`config.mk`:
```
export PLATFORM = asap7
export DESIGN_NAME = sqrt_seq_ctrl
export DESIGN_NICKNAME = d
export VERILOG_FILES = /design/src/rtl/sqrt_seq_ctrl.sv
export SDC_FILE = /design/constraint.sdc
export NUM_CORES = 1
export LEC_CHECK = 0
export BUFFER_PORTS_ARGS = -buffer_cell BUFx2_ASAP7_75t_R
export CORE_MARGIN = 1.5
export CORE_UTILIZATION = 58
export CORNER = TC
export CTS_CLUSTER_SIZE = 14
export DETAILED_ROUTE_END_ITERATION = 8
export GPL_TIMING_DRIVEN = 0
export PLACE_DENSITY = 0.85
export SYNTH_ARGS = -nofsm -noshare
export SYNTH_HDL_FRONTEND = slang
export SYNTH_SLANG_ARGS = --single-unit
```
`constraint.sdc`:
```
# times in ps, capacitances in fF
create_clock -name clk -period 460 [get_ports clk]
set_clock_uncertainty 5 [all_clocks]
set_input_delay 115 -clock clk [delete_from_list [all_inputs] [get_ports clk]]
set_output_delay 115 -clock clk [all_outputs]
set_load 10 [all_outputs]
```
`src/rtl/sqrt_seq_ctrl.sv`:
```
// Control sequencer for the iterative square-root datapath.
// Handshaked start/done/ack, pipeline drain, iteration limit and counter.
module sqrt_seq_ctrl #(
   parameter int PIPE_DEPTH = 2,
   parameter int MAX_ITER   = 256,
   parameter int CNT_W      = $clog2(MAX_ITER + 1)
) (
   input  logic             clk,
   input  logic             rst,
   input  logic             start_i,
   input  logic             ack_i,
   input  logic             N_i,
   output logic             wr_input_o,
   output logic             wr_square_o,
   output logic             en_pipe_o,
   output logic             mux_root_o,
   output logic             ready_o,
   output logic             busy_o,
   output logic             done_o,
   output logic             overflow_o,
   output logic [CNT_W-1:0] iter_cnt_o
);

   localparam int DRN_W = (PIPE_DEPTH > 1) ? $clog2(PIPE_DEPTH) : 1;
   localparam int DRN_V = (PIPE_DEPTH > 0) ? PIPE_DEPTH - 1 : 0;
   localparam logic [DRN_W-1:0] DRN_INIT = DRN_W'(DRN_V);
   localparam logic [CNT_W-1:0] CNT_LAST = CNT_W'(MAX_ITER - 1);
   localparam logic [CNT_W-1:0] CNT_MAX  = CNT_W'(MAX_ITER);

   typedef enum logic [2:0] {
      IDLE  = 3'd0,
      LOAD  = 3'd1,
      ITER  = 3'd2,
      DRAIN = 3'd3,
      SEL   = 3'd4,
      DONE  = 3'd5
   } state_t;

   state_t           state;
   state_t           state_nx;
   logic [CNT_W-1:0] iter_cnt;
   logic             overflow;
   logic [DRN_W-1:0] drain_cnt;
   logic             at_limit;
   logic             iter_exit;

   assign at_limit  = (iter_cnt == CNT_LAST);
   assign iter_exit = N_i || at_limit;

   always_ff @(posedge clk) begin
      if (rst) begin
         state <= IDLE;
      end else begin
         state <= state_nx;
      end
   end

   always_ff @(posedge clk) begin
      if (rst) begin
         iter_cnt  <= '0;
         overflow  <= 1'b0;
         drain_cnt <= '0;
      end else begin
         case (state)
            LOAD: begin
               iter_cnt <= '0;
               overflow <= 1'b0;
            end
            ITER: begin
               if (iter_cnt != CNT_MAX) begin
                  iter_cnt <= iter_cnt + 1'b1;
               end
               // N_i takes priority over the limit
               if (!N_i && at_limit) begin
                  overflow <= 1'b1;
               end
               if (iter_exit) begin
                  drain_cnt <= DRN_INIT;
               end
            end
            DRAIN: begin
               if (drain_cnt != '0) begin
                  drain_cnt <= drain_cnt - 1'b1;
               end
            end
            default: ;
         endcase
      end
   end

   always_comb begin
      state_nx = state;
      case (state)
         IDLE:  if (start_i) state_nx = LOAD;
         LOAD:  state_nx = ITER;
         ITER: begin
            if (iter_exit) begin
               state_nx = (PIPE_DEPTH == 0) ? SEL : DRAIN;
            end
         end
         DRAIN: if (drain_cnt == '0) state_nx = SEL;
         SEL:   state_nx = DONE;
         DONE:  if (ack_i) state_nx = IDLE;
         default: state_nx = IDLE;
      endcase
   end

   always_comb begin
      wr_input_o  = 1'b0;
      wr_square_o = 1'b0;
      en_pipe_o   = 1'b0;
      mux_root_o  = 1'b0;
      ready_o     = 1'b0;
      busy_o      = 1'b0;
      done_o      = 1'b0;
      case (state)
         LOAD: begin
            wr_input_o = 1'b1;
            busy_o     = 1'b1;
         end
         ITER: begin
            wr_square_o = 1'b1;
            en_pipe_o   = 1'b1;
            ready_o     = 1'b1;
            busy_o      = 1'b1;
         end
         DRAIN: begin
            en_pipe_o = 1'b1;
            busy_o    = 1'b1;
         end
         SEL: begin
            en_pipe_o  = 1'b1;
            mux_root_o = 1'b1;
            busy_o     = 1'b1;
         end
         DONE: begin
            mux_root_o = 1'b1;
            done_o     = 1'b1;
         end
         default: ;
      endcase
   end

   assign overflow_o = overflow;
   assign iter_cnt_o = iter_cnt;

endmodule

```
==> results of run 1 <==
[critical path: cells and delay by family, from the launching register on]
kind	cells	cell delay, ps
simple gates	1	40
flops	1	53
buf+inv	5	133
[Yosys cell counts]
| master | number |
|---|---|
| NOR2x1 | 3 |
| XNOR2x1 | 1 |
| AND3x1 | 4 |
| AOI211x1 | 2 |
| OR5x1 | 2 |
| BUFx2 | 4 |
| OR4x1 | 2 |
| AO32x1 | 1 |
| NOR3x1 | 1 |
| DFFHQNx1 | 14 |
| NAND2x1 | 6 |
| OA221x2 | 1 |
| AND5x1 | 2 |
| INVx1 | 19 |
| AND2x2 | 7 |
| XNOR2x2 | 2 |
| BUFx3 | 1 |
| INVx2 | 1 |
| OR3x1 | 6 |
| OA21x2 | 8 |
| OA211x2 | 6 |
| OAI21x1 | 3 |
| AOI221x1 | 1 |
| OA31x2 | 1 |
| AO21x1 | 4 |
| BUFx6f | 1 |
| AND4x1 | 4 |
[per-stage QoR]
| step | std cells | power [mW] |
|---|---|---|
| finish | 163 | 0.168 |
| CTS | 163 | 0.168 |
| global route | 163 | 0.174 |
| floorplan | 107 | 0.135 |
| detailed placement | 160 | 0.152 |
| global placement | 160 | 0.151 |
[cell families after synthesis]
| kind of cell | Yosys count |
|---|---|
| flops | 14 |
| compound gates | 27 |
| xor+xnor | 3 |
| buf+inv | 26 |
| simple gates | 37 |
[area by class of cell]
type	instances	area [um^2]	area share, %
plain buffers	6	0.525	3.38
clock buffers	3	0.219	1.41
inverters	20	0.889	5.73
multi-input cells	67	7.35	47.3
flip-flops and latches	14	4.08	26.3
well taps	32	0.933	6.01
repair buffers	21	1.53	9.86
[flip-flops by register name (all words and copies together), names as in the netlist]
signal,cells
state,3
iter_cnt_o,9
drain_cnt,1
overflow_o,1
[worst paths after layout]
path	start	endpoint	slack, ps	cells past startpoint
worst max-delay path	state[2]	wr_square_o	68	6
worst min-delay path	iter_cnt_o[3]	iter_cnt_o[3]	72	2
worst max register to register	iter_cnt_o[1]	iter_cnt_o[7]	189	4
worst min register to register	iter_cnt_o[3]	iter_cnt_o[3]	72	2
[report_power, final]
group          total, mW  internal, mW  switching (mW)
Combinational      0.102        0.0331          0.0685
Sequential        0.0484        0.0447         0.00373
Clock             0.0178       0.00677          0.0110
Total              0.168        0.0845          0.0833
[routing by layer]
metal  part of all wire, %  GRT usage (%)
M6                       0              0
M7                       0              0
M4                      11           2.59
M5                     2.7           1.56
M3                      49           11.8
M2                      36           12.1
==> summary.txt, run 1 <==
Run status
  – Status: completed

Synth
  – Compound-Gate Fraction of Synth Area: 26.0%
  – Adder and majority cell fraction of the synthesized area: 0%
  – Netlist Area Pre-Place: 12.8 um^2
  – Largest family of logic cells by synthesized area: simple AND/OR/NAND/NOR gates
  – Post-synthesis xor/xnor area fraction: 3.86%
  – Area contributors post-synth: DFFHQNx1 32%, INVx1 6.5%, OA21x2 6.4%
  – Syn_nets: 112
  – Yosys top cell area share: 31.8%
  – Distinct cells, synth: 27
  – Synth Register Bits: 14
  – Synthesized area per cell: 0.120 um^2
  – Simple-Gate Fraction of Synth Area: 27.4%
  – Leading area contributor after synthesis: DFFHQNx1
  – Ys Warns: 1
  – Sequential element share of the synthesized area: 31.8%
  – Synth Instances: 107

Clocking
  – Clock slew at reported path FFs: 24 ps
  – CTS tree: done
  – Post-cts resize count: 0
  – TritonCTS Sinks: 14
  – Clock Path Buffers: 2
  – CTS Hold Bufs: 0
  – Post-CTS setup buffers: 0
  – Clock Latency Late Sink: 42 ps
  – CTS buffer count: 3
  – H-tree depth: 1
  – CTS root buffer: BUFx2

Routing
  – DRC Markers: 0
  – M4 Wirelength: 30 um
  – Routed M2 length: 94 um
  – Via density per instance: 6.46
  – Routed vias: 1,053
  – Final WL: 261 um
  – 1st-iter DRT viols: 58
  – M3 Wirelength: 128 um
  – Router iterations before antenna repair: 2
  – Mean routed wirelength per cell: 1.60 um
  – DRT antenna net count: 0

Setup path
  – Element type at the critical path end: primary output
  – Slowest CP cell: DFFHQNx1
  – WS Path Type: reg -> out
  – CP Cell Sequence: BUFx3, INVx1, OR3x1, INVx2, BUFx2, BUFx2
  – Max incr delay on CP: 53 ps
  – Crit path top cell by count: BUFx2
  – CP Launch Type: flop
  – Worst path required time: 340 ps
  – CP max FO: 10
  – Worst EP arrival: 272 ps

Timing
  – Max-slew violation count: 0
  – Final setup violation count: 0
  – Final-report hold violation count: 0
  – Rel. slew slack: 80.4%
  – RSZ-0062 raised after global routing: false
  – Setup tns final: 0 ps
  – Fmax: 2550 MHz
  – Fin crit period: 392 ps
  – Part of the cycle the worst path needs: 85.2%
  – Worst slew pin tran: 62.6 ps
  – Fin worst setup slack: 68.2 ps
  – Final hold slack: 71.5 ps

Finish
  – Area Growth Syn to Fin: 20.9%
  – Filler instances: 116
  – Antenna diodes: 0
  – Final #Nets: 138
  – Most frequent cells in the layout: 28 x BUFx2, 19 x INVx1, 14 x DFFHQNx1
  – Design Area, Final: 15.5 um^2
  – Commonest non-fill, non-tap cell in the layout: BUFx2
  – Final Util: 77.4%
  – Share of layout cells above drive strength 1: 42.7%

Floorplan
  – Row count: 16
  – Core footprint: 20.1 um^2
  – Die W: 7.71 um
  – Initial Util: 64.0%
  – Die area: 59.4 um^2
  – # IOs: 22
  – DIE HEIGHT: 7.71 um

Hold path
  – Hold WC Path Type: reg -> reg

Job
  – Max-Cap Viols: 0

Place
  – Buffers on Ports: 21
  – GPL Wtd Cong: 0.532
  – Post-DP HPWL: 208 um
  – Placed cell area: 15.3 um^2
  – Pre-CTS setup slack: 121 ps

Global routing
  – Largest net degree at the start of global routing: 11
  – Number of global-route vias before repair: 1,020
  – First-pass GRT wire length: 444 um
  – Remaining global-route overflow: 0
  – Gr usage total: 5.80%

Power
  – PD cells: 10,800 mW/mm^2
  – Leakage: 14.9 nW
  – Peak VDD IR: 0.00583 V
Power figures use the tool's default switching activity.
==> inputs of run 2 (changes only) <==
- GPL_TIMING_DRIVEN: 0 -> 1
==> summary.txt, run 2 (synthesis results as in run 1) <==
Global routing
  – Gr usage total: 5.53% (was 5.80%)
  – Largest net degree at the start of global routing: 12 (was 11)
  – First-pass GRT wire length: 419 um (was 444 um)
  – Remaining global-route overflow: 0 (unchanged)
  – Number of global-route vias before repair: 977 (was 1,020)

Timing
  – Worst slew pin tran: 96.2 ps (was 62.6 ps)
  – RSZ-0062 raised after global routing: false (unchanged)
  – Max-slew violation count: 0 (unchanged)
  – Rel. slew slack: 69.9% (was 80.4%)
  – Fmax: 2390 MHz (was 2550 MHz)
  – Fin worst setup slack: 41.2 ps (was 68.2 ps)
  – Fin crit period: 419 ps (was 392 ps)
  – Final setup violation count: 0 (unchanged)
  – Final-report hold violation count: 0 (unchanged)
  – Part of the cycle the worst path needs: 91.0% (was 85.2%)
  – Setup tns final: 0 ps (unchanged)

Finish
  – Final #Nets: 133 (was 138)
  – Share of layout cells above drive strength 1: 40.9% (was 42.7%)
  – Commonest non-fill, non-tap cell in the layout: BUFx2 (unchanged)
  – Most frequent cells in the layout: 24 x BUFx2, 19 x INVx1, 14 x DFFHQNx1 (was 28 x BUFx2, 19 x INVx1, 14 x DFFHQNx1)
  – Area Growth Syn to Fin: 18.4% (was 20.9%)
  – Final Util: 75.8% (was 77.4%)
  – Max reg flops: 9 (unchanged)
  – Antenna diodes: 0 (unchanged)
  – Design Area, Final: 15.2 um^2 (was 15.5 um^2)

Clocking
  – CTS tree: done (unchanged)
  – Clock Path Buffers: 2 (unchanged)
  – Post-cts resize count: 0 (unchanged)
  – H-tree depth: 1 (unchanged)
  – CTS root buffer: BUFx2 (unchanged)
  – CTS Hold Bufs: 0 (unchanged)
  – TritonCTS Sinks: 14 (unchanged)
  – Clock Latency Late Sink: 44 ps (was 42 ps)
  – Clock slew at reported path FFs: 27 ps (was 24 ps)
  – CTS buffer count: 3 (unchanged)
  – Post-CTS setup buffers: 0 (unchanged)

Floorplan
  – Die area: 59.4 um^2 (unchanged)
  – Die W: 7.71 um (unchanged)
  – Initial Util: 64.0% (unchanged)
  – DIE HEIGHT: 7.71 um (unchanged)
  – Core footprint: 20.1 um^2 (unchanged)
  – Row count: 16 (unchanged)
  – # IOs: 22 (unchanged)

Routing
  – M4 Wirelength: 31 um (was 30 um)
  – Routed M2 length: 94 um (unchanged)
  – 1st-iter DRT viols: 87 (was 58)
  – Via density per instance: 6.51 (was 6.46)
  – Routed vias: 1,035 (was 1,053)
  – Final WL: 249 um (was 261 um)
  – M3 Wirelength: 110 um (was 128 um)
  – Router iterations before antenna repair: 2 (unchanged)
  – Top Metal Used: M5 (unchanged)
  – DRT antenna net count: 0 (unchanged)
  – Mean routed wirelength per cell: 1.57 um (was 1.60 um)
  – DRC Markers: 0 (unchanged)

Hold path
  – Hold Crit Depth: 2 (unchanged)
  – Hold WC Path Type: reg -> reg (unchanged)

Place
  – GPL Wtd Cong: 0.527 (was 0.532)
  – Buffers on Ports: 21 (unchanged)
  – Post-DP HPWL: 196 um (was 208 um)
  – Pre-CTS setup slack: 96.6 ps (was 121 ps)
  – Placed cell area: 14.9 um^2 (was 15.3 um^2)

Setup path
  – Worst path required time: 340 ps (about the same)
  – WS Path Type: reg -> out (unchanged)
  – Element type at the critical path end: primary output (unchanged)
  – Worst EP arrival: 299 ps (was 272 ps)
  – R2r worst-path depth: 5 (was 4)
  – CP max FO: 11 (was 10)
  – CP Launch Type: flop (unchanged)

Power
  – Peak VDD IR: 0.00606 V (was 0.00583 V)
  – Logic pwr share: 54.9% (was 60.5%)
  – Sequential power share: 31.3% (was 28.9%)
  – Internal power: 0.0842 mW (was 0.0845 mW)
  – Switching power: 0.0829 mW (was 0.0833 mW)
  – Leakage: 14.2 nW (was 14.9 nW)
  – Clk pwr share: 13.8% (was 10.6%)
  – PD cells: 11,000 mW/mm^2 (was 10,800 mW/mm^2)
  – Sw Share: 49.6% (about the same)

Run status
  – Status: completed (unchanged)

Job
  – Max-Cap Viols: 0 (unchanged)
## run 2: worst max-delay path, stage by stage, from the launching register on
cell and delay (ps):
DFFHQNx1 70, INVx1 34, OR3x1 70, INVx2 32, BUFx2 46
## run 2: power by group through the flow
| stage | logic [mW] | registers (mW) | clock network, mW |
|---|---|---|---|
| 3_3_place_gp | 0.0914 | 0.0536 | 0 |
| 3_5_place_dp | 0.0920 | 0.0539 | 0 |
| 6_report | 0.0917 | 0.0523 | 0.0230 |
| 5_1_grt | 0.0951 | 0.0528 | 0.0245 |
| 4_1_cts | 0.0922 | 0.0522 | 0.0230 |
| 2_1_floorplan | 0.0859 | 0.0496 | 0 |
## run 2: final timing paths
kind / start / end / slack, ps
max: state[0] / wr_square_o / 41
min reg2reg: iter_cnt_o[8] / overflow_o / 71
max reg2reg: state[0] / iter_cnt_o[7] / 169
min: iter_cnt_o[8] / overflow_o / 71
## run 2: metal layers
layer / GRT usage, % / up-vias
M1: - / 409
M2: 12.1 / 533
M3: 9.92 / 79
M4: 2.59 / 14
M5: 2.49 / 0
M6: 0 / 0
M7: 0 / -
## run 2: metrics by stage
step	hold slack [ps]	power (mW)	std cells
after floorplan	67.2	0.135	107
after global placement	71.1	0.145	155
after detailed placement	71.8	0.146	155
after CTS	71.6	0.167	159
after global routing	73.7	0.172	159
final	71.0	0.167	159
## run 2: final cells by class
type                            count  area, um^2
Multi-Input combinational cell     67        7.35
Fill cell                         113        4.86
Sequential cell                    14        4.08
Timing Repair Buffer               22        1.62
Tap cell                           32       0.933
Inverter                           20       0.889
Clock buffer                        4       0.335
==> inputs of run 3 (changes only) <==
- PLACE_DENSITY: 0.85 -> default
- PLACE_DENSITY_LB_ADDON: default -> 0.15
==> summary.txt, run 3 (synthesis results as in run 1) <==
Routing
  – 1st-iter DRT viols: 42 (was 87)
  – DRC Markers: 0 (unchanged)
  – Final WL: 248 um (was 249 um)
  – Routed vias: 997 (was 1,035)
  – Mean routed wirelength per cell: 1.57 um (about the same)
  – DRT antenna net count: 0 (unchanged)
  – Router iterations before antenna repair: 2 (unchanged)
  – Via density per instance: 6.31 (was 6.51)

Setup path
  – CP Launch Type: flop (unchanged)
  – CP max FO: 11 (unchanged)
  – Element type at the critical path end: primary output (unchanged)
  – WS Path Type: reg -> out (unchanged)
  – Worst path required time: 340 ps (about the same)
  – Worst EP arrival: 311 ps (was 299 ps)

Place
  – Buffers on Ports: 21 (unchanged)
  – Post-DP HPWL: 201 um (was 196 um)
  – GPL Wtd Cong: 0.532 (was 0.527)

Floorplan
  – Die W: 7.71 um (unchanged)
  – Initial Util: 64.0% (unchanged)
  – # IOs: 22 (unchanged)
  – DIE HEIGHT: 7.71 um (unchanged)
  – Die area: 59.4 um^2 (unchanged)
  – Row count: 16 (unchanged)
  – Core footprint: 20.1 um^2 (unchanged)

Power
  – Sequential power share: 32.2% (was 31.3%)
  – Logic pwr share: 54.0% (was 54.9%)
  – Internal power: 0.0839 mW (was 0.0842 mW)
  – Sw Share: 49.6% (about the same)
  – Clk pwr share: 13.8% (about the same)
  – PD cells: 11,000 mW/mm^2 (about the same)
  – Leakage: 14.1 nW (was 14.2 nW)
  – Peak VDD IR: 0.00514 V (was 0.00606 V)
  – Switching power: 0.0826 mW (was 0.0829 mW)

Finish
  – Final #Nets: 132 (was 133)
  – Most frequent cells in the layout: 24 x BUFx2, 19 x INVx1, 14 x DFFHQNx1 (unchanged)
  – Max reg flops: 9 (unchanged)
  – Commonest non-fill, non-tap cell in the layout: BUFx2 (unchanged)
  – Share of layout cells above drive strength 1: 41.3% (was 40.9%)
  – Area Growth Syn to Fin: 17.8% (was 18.4%)
  – Antenna diodes: 0 (unchanged)
  – Final Util: 75.4% (was 75.8%)

Global routing
  – Gr usage total: 5.52% (was 5.53%)
  – Remaining global-route overflow: 0 (unchanged)
  – Number of global-route vias before repair: 931 (was 977)
  – First-pass GRT wire length: 416 um (was 419 um)
  – Largest net degree at the start of global routing: 12 (unchanged)

Clocking
  – Clock Path Buffers: 2 (unchanged)
  – H-tree depth: 1 (unchanged)
  – Post-CTS setup buffers: 0 (unchanged)
  – Clock Latency Late Sink: 43 ps (was 44 ps)
  – CTS buffer count: 3 (unchanged)
  – TritonCTS Sinks: 14 (unchanged)
  – CTS root buffer: BUFx2 (unchanged)
  – CTS tree: done (unchanged)
  – Clock slew at reported path FFs: 27 ps (about the same)

Timing
  – RSZ-0062 raised after global routing: false (unchanged)
  – Final setup violation count: 0 (unchanged)
  – Fmax: 2320 MHz (was 2390 MHz)
  – Fin crit period: 431 ps (was 419 ps)
  – Setup tns final: 0 ps (unchanged)
  – Max-slew violation count: 0 (unchanged)
  – Part of the cycle the worst path needs: 93.6% (was 91.0%)
  – Worst slew pin tran: 81.9 ps (was 96.2 ps)
  – Rel. slew slack: 74.4% (was 69.9%)
  – Final-report hold violation count: 0 (unchanged)

Hold path
  – Hold WC Path Type: reg -> reg (unchanged)

Job
  – Max-Cap Viols: 0 (unchanged)

Run status
  – Status: completed (unchanged)
==> run 3: layout make-up <==
class / instances / area, um^2
fillers: 111 / 4.93
repair buffers: 21 / 1.53
well taps: 32 / 0.933
clock buffers: 4 / 0.335
flip-flops and latches: 14 / 4.08
multi-input cells: 67 / 7.36
inverters: 20 / 0.889
==> run 3: final timing paths <==
check,start,to,slack (ps),cells past startpoint
worst max-delay path,state[2],wr_square_o,29,4
worst min-delay path,iter_cnt_o[3],iter_cnt_o[3],70,2
worst max register to register,state[2],iter_cnt_o[7],157,5
worst min register to register,iter_cnt_o[3],iter_cnt_o[3],70,2
==> run 3: worst max-delay path: stages, from the launching register on <==
cell	delay, ps
DFFHQNx1	88
INVx1	42
OR3x2	64
INVx2	25
BUFx2	43
==> run 3: what timing repair did <==
item	in CTS	in global routing
setup endpoints to repair	0	2
hold buffers	0	0
gates resized for setup	0	1
==> run 3: routing by layer <==
metal / track usage [%] / wire length [um] / vias to the layer above
M6: 0 / 0 / 0
M3: 10.3 / 113 / 66
M5: 2.06 / 10 / 0
M7: 0 / 0 / -
M2: 11.6 / 92 / 510
M1: - / - / 407
M4: 3.01 / 31 / 14
==> run 3: power groups by stage <==
stage          sequential (mW)  combinational [mW]  clock (mW)
2_1_floorplan           0.0496              0.0859           0
3_3_place_gp            0.0548              0.0893           0
3_5_place_dp            0.0550              0.0900           0
4_1_cts                 0.0534              0.0902      0.0229
5_1_grt                 0.0542              0.0932      0.0242
6_report                0.0537              0.0900      0.0229
==> run 3: per-stage QoR <==
step                instance area [um^2]  hold WS (ps)  total power [mW]  setup slack [ps]  cells
floorplan                           12.8          67.2             0.135               123    107
detailed placement                  14.8          70.6             0.145              68.7    154
global route                        15.1          72.8             0.172              17.0    158
finish                              15.1          69.7             0.167              29.4    158
global placement                    14.8          70.5             0.144              73.9    154
CTS                                 15.1          69.9             0.166              15.9    158
